This design was run with modified .lib files in place of the original ASAP7 PDK's. Gate delays, capacitances and power were changed (see the excerpt below), so these are not the results of the original ASAP7. The PDK's .lef, .gds and wire RC files are unchanged.

<file path="src/rtl/alu_control_sequencer.sv">
// Multi-cycle control sequencer for the 32-bit bus datapath: fetch, decode and
// execute of register/immediate ALU instructions with wait states, pause and halt.
module alu_control_sequencer #(
    parameter int DATA_WIDTH  = 32,
    parameter int OPCODE_W    = 5,
    parameter int WAIT_STATES = 0,
    parameter int COUNT_W     = 16
) (
    input  logic                  Clock,
    input  logic                  Clear,
    input  logic [DATA_WIDTH-1:0] IR,
    input  logic                  Stop,
    output logic                  PCout,
    output logic                  MARin,
    output logic                  IncPC,
    output logic                  Zin,
    output logic                  Zlowout,
    output logic                  PCin,
    output logic                  Read,
    output logic                  MDRin,
    output logic                  MDRout,
    output logic                  IRin,
    output logic                  Gra,
    output logic                  Grb,
    output logic                  Grc,
    output logic                  Rin,
    output logic                  Rout,
    output logic                  Yin,
    output logic                  Cout,
    output logic [3:0]            AluOp,
    output logic                  Run,
    output logic                  Illegal,
    output logic [COUNT_W-1:0]    InstrCount
);

    typedef enum logic [3:0] {
        S_RESET, S_T0, S_T1, S_T2, S_T3, S_T4, S_T5, S_PAUSE, S_HALT
    } state_t;

    localparam logic [OPCODE_W-1:0] OP_ADD  = OPCODE_W'(3);
    localparam logic [OPCODE_W-1:0] OP_SUB  = OPCODE_W'(4);
    localparam logic [OPCODE_W-1:0] OP_AND  = OPCODE_W'(5);
    localparam logic [OPCODE_W-1:0] OP_OR   = OPCODE_W'(6);
    localparam logic [OPCODE_W-1:0] OP_ADDI = OPCODE_W'(10);
    localparam logic [OPCODE_W-1:0] OP_ANDI = OPCODE_W'(11);
    localparam logic [OPCODE_W-1:0] OP_ORI  = OPCODE_W'(12);
    localparam logic [OPCODE_W-1:0] OP_NOP  = OPCODE_W'(26);
    localparam logic [OPCODE_W-1:0] OP_HALT = OPCODE_W'(27);
    localparam logic [3:0]          WAIT_LAST = 4'(WAIT_STATES);

    state_t               state_q;
    logic [3:0]           wait_q;
    logic [3:0]           aluop_q;
    logic                 imm_q;
    logic [COUNT_W-1:0]   count_q;

    logic [OPCODE_W-1:0]  opcode;
    logic                 dec_alu;
    logic                 dec_imm;
    logic [3:0]           dec_aluop;
    logic                 dec_nop;
    logic                 dec_halt;
    logic                 t1_last;
    logic                 unused_ir_bits;

    assign opcode         = IR[DATA_WIDTH-1 -: OPCODE_W];
    assign unused_ir_bits = ^IR[DATA_WIDTH-OPCODE_W-1:0];
    assign t1_last        = (wait_q == WAIT_LAST);
    assign dec_nop        = (opcode == OP_NOP);
    assign dec_halt       = (opcode == OP_HALT);
    assign InstrCount     = count_q;

    always_comb begin
        dec_alu   = 1'b1;
        dec_imm   = 1'b0;
        dec_aluop = 4'b0000;
        case (opcode)
            OP_ADD:  dec_aluop = 4'b0001;
            OP_SUB:  dec_aluop = 4'b0010;
            OP_AND:  dec_aluop = 4'b0100;
            OP_OR:   dec_aluop = 4'b1000;
            OP_ADDI: begin dec_aluop = 4'b0001; dec_imm = 1'b1; end
            OP_ANDI: begin dec_aluop = 4'b0100; dec_imm = 1'b1; end
            OP_ORI:  begin dec_aluop = 4'b1000; dec_imm = 1'b1; end
            default: dec_alu = 1'b0;
        endcase
    end

    // Boundary exits (end of T5, or T3 for nop/illegal) honour Stop only there.
    always_ff @(posedge Clock) begin
        if (Clear) begin
            state_q <= S_RESET;
            wait_q  <= 4'd0;
            aluop_q <= 4'd0;
            imm_q   <= 1'b0;
            count_q <= '0;
        end else begin
            case (state_q)
                S_RESET: state_q <= S_T0;
                S_T0: begin
                    wait_q  <= 4'd0;
                    state_q <= S_T1;
                end
                S_T1: begin
                    if (t1_last) begin
                        wait_q  <= 4'd0;
                        state_q <= S_T2;
                    end else begin
                        wait_q  <= wait_q + 4'd1;
                    end
                end
                S_T2: state_q <= S_T3;
                S_T3: begin
                    if (dec_alu) begin
                        aluop_q <= dec_aluop;
                        imm_q   <= dec_imm;
                        state_q <= S_T4;
                    end else if (dec_halt) begin
                        state_q <= S_HALT;
                    end else begin
                        if (dec_nop) count_q <= count_q + COUNT_W'(1);
                        state_q <= Stop ? S_PAUSE : S_T0;
                    end
                end
                S_T4: state_q <= S_T5;
                S_T5: begin
                    count_q <= count_q + COUNT_W'(1);
                    state_q <= Stop ? S_PAUSE : S_T0;
                end
                S_PAUSE: if (!Stop) state_q <= S_T0;
                S_HALT:  state_q <= S_HALT;
                default: state_q <= S_RESET;
            endcase
        end
    end

    // Strobes decode from state (and IR in T3) so they hold for the full cycle.
    always_comb begin
        PCout   = 1'b0; MARin  = 1'b0; IncPC = 1'b0; Zin  = 1'b0;
        Zlowout = 1'b0; PCin   = 1'b0; Read  = 1'b0; MDRin = 1'b0;
        MDRout  = 1'b0; IRin   = 1'b0; Gra   = 1'b0; Grb  = 1'b0;
        Grc     = 1'b0; Rin    = 1'b0; Rout  = 1'b0; Yin  = 1'b0;
        Cout    = 1'b0; AluOp  = 4'b0000; Run = 1'b0; Illegal = 1'b0;
        case (state_q)
            S_T0: begin
                Run = 1'b1; PCout = 1'b1; MARin = 1'b1; IncPC = 1'b1; Zin = 1'b1;
            end
            S_T1: begin
                Run = 1'b1; Read = 1'b1; MDRin = 1'b1;
                Zlowout = t1_last;
                PCin    = t1_last;
            end
            S_T2: begin
                Run = 1'b1; MDRout = 1'b1; IRin = 1'b1;
            end
            S_T3: begin
                Run = 1'b1;
                if (dec_alu) begin
                    Grb = 1'b1; Rout = 1'b1; Yin = 1'b1;
                end
                Illegal = !dec_alu && !dec_nop && !dec_halt;
            end
            S_T4: begin
                Run   = 1'b1;
                Zin   = 1'b1;
                AluOp = aluop_q;
                Cout  = imm_q;
                Grc   = !imm_q;
                Rout  = !imm_q;
            end
            S_T5: begin
                Run = 1'b1; Zlowout = 1'b1; Gra = 1'b1; Rin = 1'b1;
            end
            default: ;
        endcase
    end

endmodule

</file>
<file path="config.mk">
export PLATFORM = asap7
export DESIGN_NAME = alu_control_sequencer
export DESIGN_NICKNAME = d
export VERILOG_FILES = /design/src/rtl/alu_control_sequencer.sv
export SDC_FILE = /design/constraint.sdc
export NUM_CORES = 1
export LEC_CHECK = 0
export BUFFER_PORTS_ARGS = -buffer_cell BUFx2_ASAP7_75t_R
export CORE_MARGIN = 0.75
export CORE_UTILIZATION = 45
export CORNER = WC
export CTS_CLUSTER_DIAMETER = 30
export DETAILED_ROUTE_END_ITERATION = 7
export PLACE_DENSITY = 0.77
export REMOVE_ABC_BUFFERS = 1
export SLEW_MARGIN = 15
export SYNTH_ARGS = -nofsm -noshare
export SYNTH_HDL_FRONTEND = slang
export SYNTH_SLANG_ARGS = --single-unit
export WC_NLDM_LIB_FILES = /design/modified/asap7sc7p5t_AO_RVT_SS_nldm_211120.lib /design/modified/asap7sc7p5t_INVBUF_RVT_SS_nldm_220122.lib /design/modified/asap7sc7p5t_OA_RVT_SS_nldm_211120.lib /design/modified/asap7sc7p5t_SIMPLE_RVT_SS_nldm_211120.lib /design/modified/asap7sc7p5t_SEQ_RVT_SS_nldm_220123.lib
</file>
<file path="constraint.sdc">
# times in ps, capacitances in fF
create_clock -name Clock -period 550 [get_ports Clock]
set_clock_uncertainty 15 [all_clocks]
set_input_delay 27.5 -clock Clock [delete_from_list [all_inputs] [get_ports Clock]]
set_output_delay 27.5 -clock Clock [all_outputs]
set_load 0.5 [all_outputs]
</file>
<file path="asap7_excerpts/config.mk">
# From asap7/config.mk (excerpt)
# The design's config.mk overrides what is set with ?=.
export DONT_USE_CELLS          = *x1p*_ASAP7* *xp*_ASAP7*
export DONT_USE_CELLS          += SDF* ICG*
export PLACE_DENSITY ?= 0.60
export MIN_ROUTING_LAYER       ?= M2
export MIN_CLK_ROUTING_LAYER   ?= M4
export MAX_ROUTING_LAYER       ?= M7
</file>
<file path="asap7_excerpts/tech.lef">
# From asap7/lef/asap7_tech_1x_201209.lef (excerpt)
LAYER M2
  TYPE ROUTING ;
  DIRECTION HORIZONTAL ;
  WIDTH 0.018 ;
  PITCH 0.045 0.036 ;
END M2
LAYER M3
  TYPE ROUTING ;
  DIRECTION VERTICAL ;
  PITCH 0.036 ;
  WIDTH 0.018 ;
END M3
LAYER M4
  TYPE ROUTING ;
  DIRECTION HORIZONTAL ;
  PITCH 0.048 ;
  WIDTH 0.024 ;
END M4
LAYER M5
  TYPE ROUTING ;
  DIRECTION VERTICAL ;
  PITCH 0.048 ;
  WIDTH 0.024 ;
END M5
LAYER M6
  TYPE ROUTING ;
  DIRECTION HORIZONTAL ;
  PITCH 0.064 ;
  WIDTH 0.032 ;
END M6
LAYER M7
  TYPE ROUTING ;
  DIRECTION VERTICAL ;
  PITCH 0.064 ;
  WIDTH 0.032 ;
  TYPE ROUTING ;
  DIRECTION VERTICAL ;
END M7
# From asap7/lef/asap7sc7p5t_28_R_1x_220121a.lef (excerpt)
SITE asap7sc7p5t
  CLASS CORE ;
  SIZE 0.054 BY 0.270 ;
END asap7sc7p5t
</file>
<file path="asap7_excerpts/setRC.tcl">
# From asap7/setRC.tcl (excerpt)
# Resistance in kohm and capacitance in fF, per um of wire. Final timing uses extracted values instead.
set_layer_rc -layer M2 -resistance 4.62311E-02 -capacitance 1.84542E-01
set_layer_rc -layer M3 -resistance 3.63251E-02 -capacitance 1.53955E-01
set_layer_rc -layer M4 -resistance 2.03083E-02 -capacitance 1.89434E-01
set_layer_rc -layer M5 -resistance 1.93005E-02 -capacitance 1.71593E-01
set_layer_rc -layer M6 -resistance 1.18619E-02 -capacitance 1.76146E-01
set_layer_rc -layer M7 -resistance 1.25311E-02 -capacitance 1.47030E-01
set_wire_rc -signal -resistance 3.23151E-02 -capacitance 1.73323E-01
set_wire_rc -clock -resistance 5.13971E-02 -capacitance 1.44549E-01
</file>
<file path="asap7_excerpts/modified/cells.lib">
/* modified .lib (not the original values) */
/* An excerpt, not the whole library; the values are the modified ones that the flow read. Cells:
   for some kinds of gate, the type with the most total area after synthesis of run 1. Some cells of
   the worst setup path after layout of run 1 are included. Some of that path's arcs have their
   delay table, with only the index points near the path's slews and loads. Of an arc's conditions,
   only those that set its delay on the path are kept. Further tables are examples, with their first
   few index points only. Units and nominal conditions, the same in each file, are given once.
   Everything else is left out. */
/* /design/modified/asap7sc7p5t_AO_RVT_SS_nldm_211120.lib (modified) */
library (asap7sc7p5t_AO_RVT_SS_nldm_211120) {
  delay_model : table_lookup;
  capacitive_load_unit (1,ff);
  leakage_power_unit : "1pW";
  time_unit : "1ps";
  voltage_unit : "1V";
  nom_voltage : 0.63;
  lu_table_template (delay_template_7x7_x1) {
    variable_1 : input_net_transition;
    variable_2 : total_output_net_capacitance;
  }
  cell (AOI21x1_ASAP7_75t_R) {
    area : 0.11664;
    leakage_power () {
      value : 868.21;
    }
    pin (Y) {
      direction : output;
      function : "(!A1 * !B) + (!A2 * !B)";
      timing () {
        related_pin : "A1";
        timing_sense : negative_unate;
        timing_type : combinational;
        cell_rise (delay_template_7x7_x1) {
          index_1 ("5, 10");
          index_2 ("0.36, 0.72, 1.44");
          values ( \
            "8.55159, 10.2969, 13.6574", \
            "9.39571, 11.1537, 14.5629" \
          );
        }
      }
    }
    pin (A1) {
      direction : input;
      capacitance : 0.988272;
      rise_capacitance : 0.979978;
      fall_capacitance : 0.988272;
    }
    pin (A2) {
      direction : input;
      capacitance : 0.849938;
      rise_capacitance : 0.849938;
      fall_capacitance : 0.847779;
    }
    pin (B) {
      direction : input;
      capacitance : 1.0237;
      rise_capacitance : 1.0237;
      fall_capacitance : 1.02167;
    }
  }
}
/* /design/modified/asap7sc7p5t_INVBUF_RVT_SS_nldm_220122.lib (modified) */
library (asap7sc7p5t_INVBUF_RVT_SS_nldm_211120) {
  lu_table_template (delay_template_7x7_x1) {
    variable_1 : input_net_transition;
    variable_2 : total_output_net_capacitance;
  }
  power_lut_template (power_template_7x7_x1) {
    variable_1 : input_transition_time;
    variable_2 : total_output_net_capacitance;
  }
  cell (BUFx2_ASAP7_75t_R) {
    area : 0.0729;
    leakage_power () {
      value : 905.232;
    }
    pin (Y) {
      direction : output;
      function : "A";
      timing () {
        related_pin : "A";
        timing_sense : positive_unate;
        timing_type : combinational;
        cell_rise (delay_template_7x7_x1) {
          index_1 ("5, 10, 20");
          index_2 ("1.44, 2.88");
          values ( \
            "22.4545, 27.3284", \
            "24.1999, 29.0956", \
            "27.5052, 32.3568" \
          );
        }
      }
      internal_power () {
        related_pin : "A";
        rise_power (power_template_7x7_x1) {
          index_1 ("5, 10");
          index_2 ("1.44, 2.88, 5.76");
          values ( \
            "0.204032, 0.213325, 0.220597", \
            "0.201211, 0.210193, 0.217543" \
          );
        }
      }
    }
    pin (A) {
      direction : input;
      capacitance : 0.400135;
      rise_capacitance : 0.400135;
      fall_capacitance : 0.400036;
    }
  }
  cell (INVx1_ASAP7_75t_R) {
    area : 0.04374;
    leakage_power () {
      value : 332.364;
    }
    pin (Y) {
      direction : output;
      function : "!A";
      timing () {
        related_pin : "A";
        timing_sense : negative_unate;
        timing_type : combinational;
        cell_rise (delay_template_7x7_x1) {
          index_1 ("5, 10");
          index_2 ("0.72, 1.44");
          values ( \
            "11.1284, 16.3781", \
            "13.1102, 18.3961" \
          );
        }
      }
    }
    pin (A) {
      direction : input;
      capacitance : 0.4688;
      rise_capacitance : 0.4688;
      fall_capacitance : 0.468271;
    }
  }
}
/* /design/modified/asap7sc7p5t_OA_RVT_SS_nldm_211120.lib (modified) */
library (asap7sc7p5t_OA_RVT_SS_nldm_211120) {
  lu_table_template (delay_template_7x7_x1) {
    variable_1 : input_net_transition;
    variable_2 : total_output_net_capacitance;
  }
  cell (OA211x2_ASAP7_75t_R) {
    area : 0.11664;
    pin (Y) {
      direction : output;
      function : "(A1 * B * C) + (A2 * B * C)";
      timing () {
        related_pin : "B";
        timing_sense : positive_unate;
        timing_type : combinational;
        when : "(A1 * A2 * C)";
        cell_fall (delay_template_7x7_x1) {
          index_1 ("10, 20");
          index_2 ("1.44, 2.88");
          values ( \
            "59.2621, 66.0477", \
            "62.7529, 69.5357" \
          );
        }
      }
    }
    pin (A1) {
      direction : input;
      capacitance : 0.312237;
      rise_capacitance : 0.310537;
      fall_capacitance : 0.312237;
    }
    pin (A2) {
      direction : input;
      capacitance : 0.332168;
      rise_capacitance : 0.332168;
      fall_capacitance : 0.331858;
    }
    pin (B) {
      direction : input;
      capacitance : 0.25181;
      rise_capacitance : 0.25181;
      fall_capacitance : 0.248355;
    }
    pin (C) {
      direction : input;
      capacitance : 0.258858;
      rise_capacitance : 0.258858;
      fall_capacitance : 0.254106;
    }
  }
  cell (OA21x2_ASAP7_75t_R) {
    area : 0.10206;
    leakage_power () {
      value : 1422.54;
    }
    pin (Y) {
      direction : output;
      function : "(A1 * B) + (A2 * B)";
    }
    pin (A1) {
      direction : input;
      capacitance : 0.353973;
      rise_capacitance : 0.350748;
      fall_capacitance : 0.353973;
    }
    pin (A2) {
      direction : input;
      capacitance : 0.374618;
      rise_capacitance : 0.374618;
      fall_capacitance : 0.37408;
    }
    pin (B) {
      direction : input;
      capacitance : 0.36681;
      rise_capacitance : 0.36681;
      fall_capacitance : 0.362627;
    }
  }
}
/* /design/modified/asap7sc7p5t_SIMPLE_RVT_SS_nldm_211120.lib (modified) */
library (asap7sc7p5t_SIMPLE_RVT_SS_nldm_211120) {
  lu_table_template (delay_template_7x7_x1) {
    variable_1 : input_net_transition;
    variable_2 : total_output_net_capacitance;
  }
  power_lut_template (power_template_7x7_x1) {
    variable_1 : input_transition_time;
    variable_2 : total_output_net_capacitance;
  }
  cell (AND3x1_ASAP7_75t_R) {
    area : 0.08748;
    leakage_power () {
      value : 723.744;
    }
    pin (Y) {
      direction : output;
      function : "(A * B * C)";
      timing () {
        related_pin : "A";
        timing_sense : positive_unate;
        timing_type : combinational;
        cell_rise (delay_template_7x7_x1) {
          index_1 ("5, 10, 20");
          index_2 ("0.72, 1.44, 2.88");
          values ( \
            "25.8904, 30.6002, 38.7711", \
            "26.8677, 31.5498, 39.744", \
            "29.1078, 33.8037, 41.9922" \
          );
        }
      }
    }
    pin (A) {
      direction : input;
      capacitance : 0.433448;
      rise_capacitance : 0.432166;
      fall_capacitance : 0.433448;
    }
    pin (B) {
      direction : input;
      capacitance : 0.403795;
      rise_capacitance : 0.403795;
      fall_capacitance : 0.396567;
    }
    pin (C) {
      direction : input;
      capacitance : 0.403171;
      rise_capacitance : 0.403171;
      fall_capacitance : 0.394547;
    }
  }
  cell (NAND2x1_ASAP7_75t_R) {
    area : 0.08748;
    leakage_power () {
      value : 591.542;
    }
    pin (Y) {
      direction : output;
      function : "(!A) + (!B)";
      timing () {
        related_pin : "A";
        timing_sense : negative_unate;
        timing_type : combinational;
        cell_rise (delay_template_7x7_x1) {
          index_1 ("5, 10, 20");
          index_2 ("0.72, 1.44");
          values ( \
            "11.4731, 15.1111", \
            "12.7333, 16.4025", \
            "15.4449, 19.0918" \
          );
        }
      }
    }
    pin (A) {
      direction : input;
      capacitance : 0.961895;
      rise_capacitance : 0.961895;
      fall_capacitance : 0.928117;
    }
    pin (B) {
      direction : input;
      capacitance : 0.961422;
      rise_capacitance : 0.961326;
      fall_capacitance : 0.961422;
    }
  }
  cell (NOR2x1_ASAP7_75t_R) {
    area : 0.08748;
    leakage_power () {
      value : 770.942;
    }
    pin (Y) {
      direction : output;
      function : "(!A * !B)";
      timing () {
        related_pin : "A";
        timing_sense : negative_unate;
        timing_type : combinational;
        cell_rise (delay_template_7x7_x1) {
          index_1 ("5, 10");
          index_2 ("0.72, 1.44, 2.88");
          values ( \
            "11.853, 15.8056, 23.6245", \
            "13.2403, 17.2222, 25.0732" \
          );
        }
      }
    }
    pin (A) {
      direction : input;
      capacitance : 0.658143;
      rise_capacitance : 0.639164;
      fall_capacitance : 0.658143;
    }
    pin (B) {
      direction : input;
      capacitance : 0.668958;
      rise_capacitance : 0.668958;
      fall_capacitance : 0.667752;
    }
  }
  cell (OR3x1_ASAP7_75t_R) {
    area : 0.08748;
    leakage_power () {
      value : 504.731;
    }
    pin (Y) {
      direction : output;
      function : "(A) + (B) + (C)";
      timing () {
        related_pin : "C";
        timing_sense : positive_unate;
        timing_type : combinational;
        cell_fall (delay_template_7x7_x1) {
          index_1 ("40, 80, 160");
          index_2 ("2.88, 5.76");
          values ( \
            "61.8946, 76.7927", \
            "67.9759, 83.0178", \
            "76.5762, 92.019" \
          );
        }
      }
      internal_power () {
        related_pin : "C";
        rise_power (power_template_7x7_x1) {
          index_1 ("5, 10");
          index_2 ("0.72, 1.44");
          values ( \
            "0.0842604, 0.0872826", \
            "0.0825762, 0.0855994" \
          );
        }
      }
    }
    pin (A) {
      direction : input;
      capacitance : 0.543687;
      rise_capacitance : 0.543687;
      fall_capacitance : 0.542955;
    }
    pin (B) {
      direction : input;
      capacitance : 0.505794;
      rise_capacitance : 0.499266;
      fall_capacitance : 0.505794;
    }
    pin (C) {
      direction : input;
      capacitance : 0.50631;
      rise_capacitance : 0.497465;
      fall_capacitance : 0.50631;
    }
  }
  cell (OR4x1_ASAP7_75t_R) {
    area : 0.10206;
    pin (Y) {
      direction : output;
      function : "(A) + (B) + (C) + (D)";
      timing () {
        related_pin : "B";
        timing_sense : positive_unate;
        timing_type : combinational;
        cell_fall (delay_template_7x7_x1) {
          index_1 ("10, 20, 40, 80");
          index_2 ("1.44, 2.88, 5.76");
          values ( \
            "58.3475, 68.0341, 84.0877", \
            "60.0675, 69.7525, 85.8011", \
            "63.8961, 73.6044, 89.6742", \
            "71.5356, 81.3463, 97.4371" \
          );
        }
      }
      timing () {
        related_pin : "D";
        timing_sense : positive_unate;
        timing_type : combinational;
        cell_fall (delay_template_7x7_x1) {
          index_1 ("40, 80, 160");
          index_2 ("0.72, 1.44, 2.88");
          values ( \
            "60.3761, 66.4484, 76.1321", \
            "65.6389, 71.7886, 81.5076", \
            "72.2147, 78.6762, 88.83" \
          );
        }
      }
    }
    pin (A) {
      direction : input;
      capacitance : 0.548448;
      rise_capacitance : 0.548448;
      fall_capacitance : 0.545658;
    }
    pin (B) {
      direction : input;
      capacitance : 0.504781;
      rise_capacitance : 0.498446;
      fall_capacitance : 0.504781;
    }
    pin (C) {
      direction : input;
      capacitance : 0.500794;
      rise_capacitance : 0.492968;
      fall_capacitance : 0.500794;
    }
    pin (D) {
      direction : input;
      capacitance : 0.519697;
      rise_capacitance : 0.510138;
      fall_capacitance : 0.519697;
    }
  }
  cell (OR5x1_ASAP7_75t_R) {
    area : 0.11664;
    pin (Y) {
      direction : output;
      function : "(A) + (B) + (C) + (D) + (E)";
      timing () {
        related_pin : "E";
        timing_sense : positive_unate;
        timing_type : combinational;
        cell_fall (delay_template_7x7_x1) {
          index_1 ("10, 20, 40");
          index_2 ("2.88, 5.76, 11.52");
          values ( \
            "86.4911, 103.815, 133.487", \
            "88.2921, 105.64, 135.323", \
            "91.2769, 108.604, 138.302" \
          );
        }
      }
    }
    pin (A) {
      direction : input;
      capacitance : 0.478227;
      rise_capacitance : 0.478227;
      fall_capacitance : 0.476166;
    }
    pin (B) {
      direction : input;
      capacitance : 0.430392;
      rise_capacitance : 0.424218;
      fall_capacitance : 0.430392;
    }
    pin (C) {
      direction : input;
      capacitance : 0.428862;
      rise_capacitance : 0.420825;
      fall_capacitance : 0.428862;
    }
    pin (D) {
      direction : input;
      capacitance : 0.430129;
      rise_capacitance : 0.420663;
      fall_capacitance : 0.430129;
    }
    pin (E) {
      direction : input;
      capacitance : 0.466953;
      rise_capacitance : 0.456508;
      fall_capacitance : 0.466953;
    }
  }
  cell (XOR2x2_ASAP7_75t_R) {
    area : 0.16038;
    leakage_power () {
      value : 2106.58;
    }
    pin (Y) {
      direction : output;
      function : "(A * !B) + (!A * B)";
      timing () {
        related_pin : "A";
        timing_sense : positive_unate;
        timing_type : combinational;
        when : "!B";
        cell_rise (delay_template_7x7_x1) {
          index_1 ("5, 10, 20");
          index_2 ("1.44, 2.88, 5.76");
          values ( \
            "21.0578, 24.95, 31.6562", \
            "21.9863, 25.8702, 32.5717", \
            "23.5858, 27.4696, 34.1603" \
          );
        }
      }
    }
    pin (A) {
      direction : input;
      capacitance : 0.821837;
      rise_capacitance : 0.760002;
      fall_capacitance : 0.821837;
    }
    pin (B) {
      direction : input;
      capacitance : 0.874121;
      rise_capacitance : 0.874121;
      fall_capacitance : 0.866357;
    }
  }
}
/* /design/modified/asap7sc7p5t_SEQ_RVT_SS_nldm_220123.lib (modified) */
library (asap7sc7p5t_SEQ_RVT_SS_nldm_220123) {
  lu_table_template (delay_template_7x7) {
    variable_1 : input_net_transition;
    variable_2 : total_output_net_capacitance;
  }
  power_lut_template (passive_power_template_7x1) {
    variable_1 : input_transition_time;
  }
  cell (DFFHQNx1_ASAP7_75t_R) {
    area : 0.2916;
    leakage_power () {
      value : 2298.22;
    }
    pin (QN) {
      direction : output;
      function : "IQN";
      timing () {
        related_pin : "CLK";
        timing_sense : non_unate;
        timing_type : rising_edge;
        cell_fall (delay_template_7x7) {
          index_1 ("10, 20, 40");
          index_2 ("2.88, 5.76, 11.52");
          values ( \
            "58.9767, 71.1654, 91.1296", \
            "61.2867, 73.4803, 93.4093", \
            "65.6582, 77.8541, 97.8189" \
          );
        }
      }
    }
    pin (CLK) {
      direction : input;
      capacitance : 0.415373;
      rise_capacitance : 0.415307;
      fall_capacitance : 0.415373;
      internal_power () {
        when : "(!D * !QN)";
        fall_power (passive_power_template_7x1) {
          index_1 ("5, 10");
          values ( \
            "0.541562, 0.539039" \
          );
        }
      }
    }
    pin (D) {
      direction : input;
      capacitance : 0.487995;
      rise_capacitance : 0.487995;
      fall_capacitance : 0.482351;
    }
    ff (IQN,IQNN) {
      clocked_on : "CLK";
      next_state : "!D";
    }
  }
}
</file>
Results with the modified .lib:
* After elaboration in Yosys (flattened, before gate mapping)
Cells that the tools add are included.
Cells by class: $add $sub $neg 2, equal/unequal tests 22, muxes and demuxes 30, reduce and logical (&&, ||, !) cells 20
Operators with widths (count):
- $mux 16 | 3
- $pmux 4 s9 | 1
- $pmux 16 s2 | 1
- $mux 4 | 6
- $add 16x1->16 const B | 1
- $eq 4x3->1 const B | 4
- $pmux 4 s4 | 1
- $eq 5x3->1 const B | 3
- $eq 5x4->1 const B | 3
- $mux 1 | 14
- $eq 5x5->1 const B | 2
- $ne 2x2->1 const B | 5
- $eq 4x2->1 const B | 2
- $logic_not 4->1 | 2
- $pmux 4 s2 | 1
- $reduce_or 2->1 | 4
- $reduce_or 7->1 | 1
- $reduce_or 6->1 | 1
- $eq 5x2->1 const B | 1
- $add 4x1->4 const B | 1
- $eq 4x1->1 const B | 1
- $eq 4x4->1 const B | 1
- $logic_not 1->1 | 4
- $pmux 1 s2 | 2
- 6 further kinds | 9
Word-level totals: bits in registers 29, input bits 35, output and inout port bits 39, logic and storage cells 79

* Longest topological paths before layout
Gate-level depths: netlist of run 1.
depth in word-level cells 7, mapped depth 10, mapped depth without buffers 6

* Worst setup path before layout of run 1
Ideal clock, no wire load.
path kind reg2reg, start register count_q[3] (netlist: InstrCount[3]), end register count_q[11] (netlist: InstrCount[11]), data arrival time 406.3 ps, required time 530.0 ps, slack 123.7 ps, cell stages (with the launch flop) 7, cells stage by stage DFFHQNx1 > OR4x1 > OR5x1 > OR3x1 > OR4x1 > OA211x2 > BUFx6f
On the way: cells in the longest elaborated chain, start to end 5
Ends and longest elaborated chain:
- start: declaration | RTL line 55 | logic [COUNT_W-1:0] count_q;
- start signal: assignment | RTL line 121 | if (dec_nop) count_q <= count_q + COUNT_W'(1);
- start signal: assignment | RTL line 127 | count_q <= count_q + COUNT_W'(1);
- $add 16x1->16 * | RTL line 121, 127
- $mux 16 | RTL line 121
- $mux 16 | RTL line 118 | end else if (dec_halt) begin
- $mux 16 | RTL line 114 | if (dec_alu) begin
- $pmux 16 s2 * | RTL line 98 | case (state_q)
Mark *: on every way between the ends. The rest lies on a longest branch, timed or not. The select of a mux whose other input is x is not followed. A chain may end at the register's enable or synchronous reset.

* Final worst setup path of run 1
Ends and elaborated chain as after synthesis.

* Use of the excerpt's cells after synthesis of run 1
Cells by type:
- DFFHQNx1 | count 29, total area 8.456 um2
- BUFx2 | count 41, total area 2.989 um2
- OR3x1 | count 20, total area 1.750 um2
- OA21x2 | count 17, total area 1.735 um2
- AND3x1 | count 17, total area 1.487 um2
- INVx1 | count 32, total area 1.400 um2
- NOR2x1 | count 14, total area 1.225 um2
- AOI21x1 | count 6, total area 0.700 um2
- OR4x1 | count 6, total area 0.612 um2
- XOR2x2 | count 3, total area 0.481 um2
- NAND2x1 | count 5, total area 0.437 um2
- OR5x1 | count 3, total area 0.350 um2
- OA211x2 | count 2, total area 0.233 um2
- other types (19) | count 52, total area 5.890 um2
- all cells | count 247, total area 27.746 um2

* Cell delays on the worst setup path of the routed design of run 1
Loads are pin plus wire capacitance. Wire resistance can move a delay away from a plain table lookup.
Start of the path: path kind reg2reg, launch clock arrival 65.4 ps
Arc by arc:
- DFFHQNx1 | timing arc CLK->QN, transitions rise->fall, wire delay to the input 0.0 ps, input transition 39.6 ps, load 3.21 fF, arc delay 66.8 ps
- OR4x1 | timing arc B->Y, transitions fall->fall, wire delay to the input 0.4 ps, input transition 37.8 ps, load 1.79 fF, arc delay 65.8 ps
- OR5x1 | timing arc E->Y, transitions fall->fall, wire delay to the input 0.2 ps, input transition 32.8 ps, load 3.33 fF, arc delay 92.6 ps
- OR3x1 | timing arc C->Y, transitions fall->fall, wire delay to the input 0.6 ps, input transition 52.6 ps, load 3.11 fF, arc delay 64.9 ps
- OR4x1 | timing arc D->Y, transitions fall->fall, wire delay to the input 0.3 ps, input transition 41.9 ps, load 0.38 fF, arc delay 57.7 ps
- OA211x2 | timing arc B->Y, transitions fall->fall, wire delay to the input 0.0 ps, input transition 19.5 ps, load 0.51 fF, arc delay 58.2 ps
End of the path: data arrival time 472.8 ps, required time 595.8 ps, slack 122.9 ps

Results with the modified .lib:
==> flow_summary.yaml, run 1 <==
clock_tree:
  cts_setup_buffers: 0
  cts-root-buf: "BUFx2"
  clock_latency_ps: 65
  cts_made_buffers: 5
  post_cts_resized: 0
  clk_pin_slew_ps: 40
  cts_max_level: 2
  clock_path_buffers: 2
  cts_tree: "built"
  cts_num_sinks: 29
setup_path:
  cp.required_ps: 596
  crit_arrival_ps: 473
  slowest_delay_ps: 93
  worstPathCellList: "OR4x1, OR5x1, OR3x1, OR4x1, OA211x2"
  cp_top_family: "simple AND/OR/NAND/NOR gates"
  crit_type: "reg2reg"
  critPathBufInv: 0
  path_common_cell: "OR4x1"
  critPathMaxFanout: 5
  worstSetupEndpointType: "flop"
  crit_slowest_cell: "OR5x1"
  crit_path_start_kind: "flop"
timing:
  slew_violations: 0
  tns_ps: 0
  rsz0062_at_grt: "false"
  fmax_mhz: 2340
  final.min_clock_period_ps: 427
  setup_violations: 0
  tightest_slew_ps: 233
  finalHoldViolations: 0
  maxSlewHeadroom_pct: 27.1
  finalCritPeriodShare_pct: 77.6
die:
  num_io_pins: 74
  num_rows: 28
  dieArea_um2: 87.5
  core_region_area_um2: 59.2
  die_h_um: 9.35
  dieWidth_um: 9.35
  start_util_pct: 46.9
drt:
  drc: 0
  m2Wirelength_um: 191
  wl_per_cell_um: 1.53
  wl_m3_um: 232
  first_iter_violations: 25
  wl_m4_um: 39
  drt-vias-per-instance: 6.60
  vias: 2085
  drtPass1Iterations: 4
  drtAntennaViolNets: 0
  drt-total-wl_um: 483
  highest_layer: "M5"
logic_synthesis:
  syn_avg_cell_area_um2: 0.112
  syn_inst: 247
  yosysUniqueCellTypes: 32
  synth_top_area_share_pct: 30.5
  yosysTopAreaCell: "DFFHQNx1"
  synth_top_cells_by_area: "DFFHQNx1 (30%), BUFx2 (11%), OR3x1 (6.3%)"
  synth_area_um2: 27.7
  synth-seq-cells: 29
  postSynth.asyncResetShare_pct: 0
  yosysSeqAreaShare_pct: 30.5
  synth_warnings: 1
  ys.flop_type: "DFFHQNx1"
layout:
  drive_gt1_share_pct: 36.9
  mostFrequentLayoutCells: "BUFx2 (54), INVx1 (32), DFFHQNx1 (29)"
  antenna_cells: 0
  nets: 294
  mostFrequentLayoutCell: "BUFx2"
  final_cell_area_um2: 30.2
  instances_no_fill: 316
  syn2layout_area_growth_pct: 8.98
  final_core_util_pct: 51.1
global_route:
  grt_pass1_wl_um: 813
  grt_max_degree: 23
  grt_pass1_vias: 1904
  overflow: 0
  track_usage_pct: 7.11
place:
  dp_hpwl_um: 367
  place.gp.congestion: 0.528
  placed_area_um2: 29.4
  io_buffers: 46
  dp_cells: 305
hold_path:
  hp-class: "in2reg"
flow_run:
  max_cap_viol_count: 0
outcome:
  status: "completed"
pwr:
  powerDensity_nw_per_um2: 3740
  leakagePower_nw: 217
  ir_drop_v: 0.000924
  power_w: 0.000113
-- layer usage --
| metal | vias up | track usage, % |
|---|---|---|
| M1 | 834 | - |
| M2 | 1106 | 15.4 |
| M3 | 113 | 13.4 |
| M4 | 32 | 2.96 |
| M5 | 0 | 2.95 |
| M6 | 0 | 0 |
| M7 | - | 0 |
-- cells in the mapped netlist, drive strengths merged, types with 3 or more instances --
cell    count
BUF        44
INV        32
DFFHQN     29
OR3        20
AND3       17
OA21       17
NOR2       14
AND4       10
AND2        7
AO21        7
OAI21       7
OR4         7
AOI21       6
NAND2       5
OR2         5
OR5         4
XOR2        3
-- what timing repair did --
| action | in CTS | in global routing |
|---|---|---|
| endpoints found under the hold margin | 5 | 0 |
| hold buffers | 3 | 0 |
| setup endpoints to repair | 0 | 0 |
-- final timing paths --
check | start | end | slack, ps | cells after the start
min reg2reg | InstrCount[4] | InstrCount[4] | 40 | 1
min | Stop | state_q[2] | 10 | 3
max | InstrCount[3] | InstrCount[11] | 123 | 5
max reg2reg | InstrCount[3] | InstrCount[11] | 123 | 5
-- worst register-to-register path: stages, from the launching register on --
cell      delay, ps
DFFHQNx1         67
OR4x1            66
OR5x1            93
OR3x1            65
OR4x1            58
OA211x2          58
-- cells by family (layout without fill, tap and decap cells) --
family                 Yosys count  count (layout)  synth area share [%]
AO/OA/AOI/OAI                   46              46                  19.2
XOR/XNOR                         4               4                  2.31
buffers and inverters           76              89                  17.0
flip-flops                      29              29                  30.5
AND/OR/NAND/NOR                 92              92                  31.0
-- state kept, by name, summed over array words and instances, names as in the netlist --
name and cells:
state_q 4, wait_q 4, imm_q 1, InstrCount 16
aluop_q 4
-- where the power goes --
group          switching (W)  internal (W)
clock network      0.0000161     0.0000162
logic             0.00000725     0.0000122
registers         0.00000140     0.0000597
total              0.0000248     0.0000881
-- metrics by stage --
stage | hold slack [ps] | worst slack [ps]
6_report | 10.2 | 123
5_1_grt | 3.55 | 114
4_1_cts | 8.37 | 126
3_5_place_dp | 40.3 | 132
3_3_place_gp | 39.5 | 135
2_1_floorplan | 6.99 | 148
-- layout make-up --
cell class | instances | area (µm²)
clock buffers | 6 | 0.467
well taps | 56 | 1.63
repair buffers | 49 | 3.57
multi-input cells | 142 | 14.6
inverters | 32 | 1.40
flip-flops and latches | 29 | 8.46
fillers | 341 | 29.0
clock inverters | 2 | 0.146
Power figures use the tool's default switching activity.
==> run 2: changes to the inputs <==
Clock period 550 ps to 429 ps, I/O delays scaled along.
Results with the modified .lib:
==> run 2 against run 1 <==
  * Die area stayed put
  * Utilization grew 1.6 points
  * Critical path type unchanged
  * Non-clock buffer count is 8 higher
  * Via count up 0.86%
  * Sequential cell count unchanged
  * Highest routed layer unchanged
  * Final area rose by 3.0%
  * Power grew 41%
  * Worst hold slack got worse by 8.2 ps
  * Setup slack got worse by 100 ps
==> flow_summary.yaml, run 2 (synthesis results as in run 1) <==
die:
  num_io_pins: 74
  core_region_area_um2: 59.2
  dieArea_um2: 87.5
  num_rows: 28
  start_util_pct: 46.9
  dieWidth_um: 9.35
  die_h_um: 9.35
place:
  place.gp.congestion: 0.526
  dp_cells: 312
  io_buffers: 46
  place_worst_setup_slack_ps: 29.0
  dp_hpwl_um: 381
layout:
  largest_register_ffs: 16
  register_area_um2: 8.46
  syn2layout_area_growth_pct: 12.3
  mostFrequentLayoutCells: "BUFx2 (55), INVx1 (32), DFFHQNx1 (29)"
  fillers: 340
  drive_gt1_share_pct: 38.8
  final_core_util_pct: 52.6
  multi_input_area_um2: 14.6
  mostFrequentLayoutCell: "BUFx2"
  antenna_cells: 0
  instances_no_fill: 324
  nets: 302
timing:
  finalHoldViolations: 0
  tns_ps: 0
  maxSlewHeadroom_pct: 51.0
  tightest_slew_ps: 157
  rsz0062_at_grt: "false"
  final.min_clock_period_ps: 409
  fin_ws_ps: 20.5
  finalCritPeriodShare_pct: 95.2
  setup_violations: 0
  slew_violations: 0
  fmax_mhz: 2450
setup_path:
  crit_type: "reg2reg"
  worstSetupEndpointType: "flop"
  path_common_cell: "OA21x2"
  cp.required_ps: 477
  worstPathCellList: "OR4x1, OR5x1, OR5x2, OA21x2, OA21x2"
  crit_path_start_kind: "flop"
  crit_arrival_ps: 456
  cp_top_family: "simple AND/OR/NAND/NOR gates"
  crit_slowest_cell: "OR5x2"
  critPathBufInv: 0
  slowest_delay_ps: 89
  critPathMaxFanout: 4
global_route:
  grt_pass1_wl_um: 805
  grt_max_degree: 21
  track_usage_pct: 6.99
  grt_pass1_vias: 1913
  overflow: 0
clock_tree:
  cts_made_buffers: 5
  clock_latency_ps: 67
  cts_tree: "built"
  clk_pin_slew_ps: 45
  clock_path_buffers: 2
  cts_max_level: 2
  cts_num_sinks: 29
  cts_hold_buf: 3
  cts_setup_buffers: 0
  post_cts_resized: 0
  cts-root-buf: "BUFx2"
drt:
  m2Wirelength_um: 188
  first_iter_violations: 36
  drt-vias-per-instance: 6.49
  drc: 0
  drtPass1Iterations: 2
  drt-total-wl_um: 489
  drtAntennaViolNets: 0
  vias: 2103
  wl_per_cell_um: 1.51
  wl_m3_um: 239
  wl_m4_um: 41
hold_path:
  hp-class: "in2reg"
outcome:
  status: "completed"
pwr:
  powerDensity_nw_per_um2: 5100
  leakagePower_nw: 227
  power_w: 0.000159
  clock_power_share_pct: 34.6
  p_int_w: 0.000124
  ir_drop_v: 0.00161
  p_comb_share_pct: 16.4
  seq_power_share_pct: 49.0
  p_sw_w: 0.0000347
  p_sw_share_pct: 21.9
flow_run:
  max_cap_viol_count: 0
run 2: cell count changes in the layout (fill, tap and decap cells not counted), sizes merged:
cell  change
BUF       +8
run 2: layer usage:
layer / global-route usage (%) / vias up / part of all wire (%)
M1: - / 850 / -
M2: 14.4 / 1098 / 38
M3: 14.0 / 124 / 49
M4: 2.82 / 31 / 8.4
M5: 2.65 / 0 / 4.1
M6: 0 / 0 / 0
M7: 0 / - / 0
run 2: worst min-delay path: cells and delay by family:
family	cells	cell delay [ps]
AO/OA/AOI/OAI	1	12
buffers and inverters	1	23
AND/OR/NAND/NOR	2	45
run 2: power by group through the flow:
stage / clock (W) / combinational, W / sequential [W]
2_1_floorplan: 0 / 0.0000163 / 0.0000812
3_3_place_gp: 0 / 0.0000254 / 0.0000811
3_5_place_dp: 0 / 0.0000255 / 0.0000812
4_1_cts: 0.0000552 / 0.0000261 / 0.0000779
5_1_grt: 0.0000575 / 0.0000275 / 0.0000780
6_report: 0.0000549 / 0.0000261 / 0.0000779
run 2: worst paths after layout:
check / to / from / slack, ps / cells after the start
max reg2reg: InstrCount[12] / InstrCount[5] / 20 / 5
min reg2reg: InstrCount[13] / InstrCount[13] / 41 / 1
max: InstrCount[12] / InstrCount[5] / 20 / 5
min: imm_q / IR[31] / 2 / 4
run 2: per-stage QoR:
step | hold WS (ps) | instance area, µm²
2_1_floorplan | 0.935 | 24.4
5_1_grt | 2.33 | 31.2
3_3_place_gp | 41.3 | 30.0
3_5_place_dp | 41.6 | 30.0
4_1_cts | 0.191 | 31.1
6_report | 2.03 | 31.2
run 2: layout make-up:
class	instances	area share, %
clock buffer	6	2.01
tap	56	5.24
multi-input combinational	142	46.7
sequential	29	27.1
inverter	32	4.49
timing repair buffer	57	13.7
clock inverter	2	0.702
==> run 3: changes to the inputs <==
--- a/config.mk
+++ b/config.mk
@@ -7,2 +7,3 @@
 export LEC_CHECK = 0
+export ABC_AREA = 1
 export BUFFER_PORTS_ARGS = -buffer_cell BUFx2_ASAP7_75t_R
@@ -13,3 +14,3 @@
 export DETAILED_ROUTE_END_ITERATION = 7
-export PLACE_DENSITY = 0.77
+export PLACE_DENSITY = 0.76
 export REMOVE_ABC_BUFFERS = 1
==> constraint.sdc (replaced) <==
# times in ps, capacitances in fF
create_clock -name Clock -period 429 [get_ports Clock]
set_clock_uncertainty 15 [all_clocks]
set_input_delay 128.7 -clock Clock [delete_from_list [all_inputs] [get_ports Clock]]
set_output_delay 128.7 -clock Clock [all_outputs]
set_load 0.5 [all_outputs]
Results with the modified .lib:
==> run 3 against run 2 <==
  * The run now ends with setup timing unresolved
  * Die area is 6.3% higher
  * Synthesized cell count rose by 5.7%
  * Power increased by 16%
  * Largest power group unchanged
==> flow_summary.yaml, run 3 <==
outcome:
  status: "finished with violations"
  violations: "setup timing"
timing:
  tightest_slew_ps: 111
  final.min_clock_period_ps: 465
  finalHoldViolations: 0
  setup_violations: 7
  slew_violations: 0
  fin_ws_ps: -36.2
  tns_ps: -132
  fmax_mhz: 2150
  rsz0062_at_grt: "true"
  maxSlewHeadroom_pct: 65.2
  finalCritPeriodShare_pct: 108
layout:
  drive_gt1_share_pct: 44.8
  mostFrequentLayoutCell: "BUFx2"
  mostFrequentLayoutCells: "BUFx2 (43), INVx1 (38), BUFx3 (37)"
  final_cell_area_um2: 37.7
  register_area_um2: 8.47
  multi_input_area_um2: 17.2
  nets: 364
  syn2layout_area_growth_pct: 26.5
  antenna_cells: 0
  largest_register_ffs: 16
  fillers: 347
place:
  io_buffers: 46
  dp_hpwl_um: 391
  place.gp.congestion: 0.527
  placed_area_um2: 35.0
logic_synthesis:
  synth_warnings: 1
  synth_top_area_share_pct: 28.3
  ys.flop_type: "DFFHQNx1"
  syn_avg_cell_area_um2: 0.114
  synth_top_cells_by_area: "DFFHQNx1 (28%), NOR2x1 (10%), AND2x2 (7.0%)"
  synthTopCellsByCount: "INVx1 (41), NOR2x1 (34), DFFHQNx1 (29), AND2x2 (24), AND3x1 (18)"
  postSynth.asyncResetShare_pct: 0
  yosysSeqAreaShare_pct: 28.3
  yosysTopAreaCell: "DFFHQNx1"
  yosysUniqueCellTypes: 31
  syn_inst: 261
  synth-seq-cells: 29
  synth_area_um2: 29.8
  yosysMostFrequentCell: "INVx1"
setup_path:
  crit_slowest_cell: "AND3x1"
  cp.required_ps: 285
  critPathMaxFanout: 4
  r2r_slack_ps: 84
  worstPathCellList: "BUFx12f, AND2x4, AND3x1, NAND2x1, NAND2x1, INVx2, AND2x2, AND3x1, BUFx3"
  critPathBufInv: 3
  cp_top_family: "simple AND/OR/NAND/NOR gates"
  slowest_delay_ps: 29
  crit_type: "in2out"
  worstSetupEndpointType: "output port"
  crit_arrival_ps: 322
  crit_path_start_kind: "primary input"
drt:
  drt-vias-per-instance: 5.63
  wl_m4_um: 42
  wl_per_cell_um: 1.33
  drtAntennaViolNets: 0
  wl_m3_um: 257
  vias: 2185
  drtPass1Iterations: 4
  m2Wirelength_um: 197
  first_iter_violations: 26
  drt-total-wl_um: 517
  drc: 0
clock_tree:
  cts_tree: "built"
  clock_path_buffers: 2
  cts-root-buf: "BUFx2"
  cts_max_level: 2
  clock_latency_ps: 67
  clk_pin_slew_ps: 42
  cts_made_buffers: 5
  cts_num_sinks: 29
die:
  start_util_pct: 47.0
  dieArea_um2: 92.9
  num_io_pins: 74
  num_rows: 29
  die_h_um: 9.64
  core_region_area_um2: 63.4
  dieWidth_um: 9.64
flow_run:
  max_cap_viol_count: 0
pwr:
  leakagePower_nw: 299
  power_w: 0.000185
  ir_drop_v: 0.00184
  powerDensity_nw_per_um2: 4910
global_route:
  overflow: 0
  track_usage_pct: 7.23
  grt_pass1_vias: 2032
  grt_max_degree: 17
  grt_pass1_wl_um: 856
hold_path:
  hp-class: "reg2reg"
-- run 3: cell count changes after synthesis, moves of 9 or more --
cell and delta:
NAND2x1 +11, OR3x1 -18, AND4x1 -9, INVx1 +9, AND2x2 +17, NOR2x1 +20
BUFx2 -28, OA21x2 -12
-- run 3: per-layer routing --
layer,GRT usage [%],vias up,share of wire [%]
M3,14.5,107,50
M7,0,-,0
M1,-,936,-
M6,0,0,0
M2,15.4,1116,38
M5,2.46,0,3.9
M4,2.77,26,8.1
-- run 3: cell type report --
type	count	area share (%)
multi-input cells	162	45.5
flip-flops and latches	29	22.4
repair buffers	81	18.8
inverters	50	6.45
well taps	58	4.48
clock buffers	8	2.32
-- run 3: kinds of logic (layout without fill, tap and decap cells) --
kind of cell | count (synthesis) | in the layout | share of synthesized area, %
xor gates and xnor gates | 4 | 4 | 2.15
buffers and inverters | 70 | 139 | 14.1
and+or+nand+nor | 115 | 115 | 38.2
DFF | 29 | 29 | 28.3
AOI/OAI and AO/OA | 43 | 43 | 17.2
-- run 3: final timing paths --
check	start	end	cells past startpoint
max	IR[27]	Illegal	9
min reg2reg	InstrCount[8]	InstrCount[8]	1
max reg2reg	state_q[3]	aluop_q[2]	12
min	InstrCount[8]	InstrCount[8]	1
-- run 3: what timing repair did --
item                                   in CTS  in global routing
setup endpoints to repair                  11                  9
hold buffers                                0                  0
setup buffers                               7                  5
endpoints found under the hold margin       0                  0
pin swaps                                   7                  4
resized for setup                          25                  0
-- run 3: through the flow --
| step | hold WS (ps) | std cells | worst slack (ps) | util, % |
|---|---|---|---|---|
| after floorplan | 34.3 | 241 | -27.9 | - |
| after detailed placement | 37.2 | 368 | -47.1 | 55.2 |
| after CTS | 36.5 | 383 | -31.2 | 58.7 |
| after global placement | 36.6 | 368 | -47.1 | 55.2 |
| after global routing | 39.2 | 388 | -43.6 | 59.5 |
| final | 36.5 | 388 | -36.2 | 59.5 |
-- run 3: report_power, final --
part / switching [W] / total (W) / internal (W) / leakage (nW)
sequential: 0.00000214 / 0.0000802 / 0.0000780 / 54.0
clock: 0.0000212 / 0.0000606 / 0.0000394 / 7.13
combinational: 0.0000161 / 0.0000443 / 0.0000280 / 237
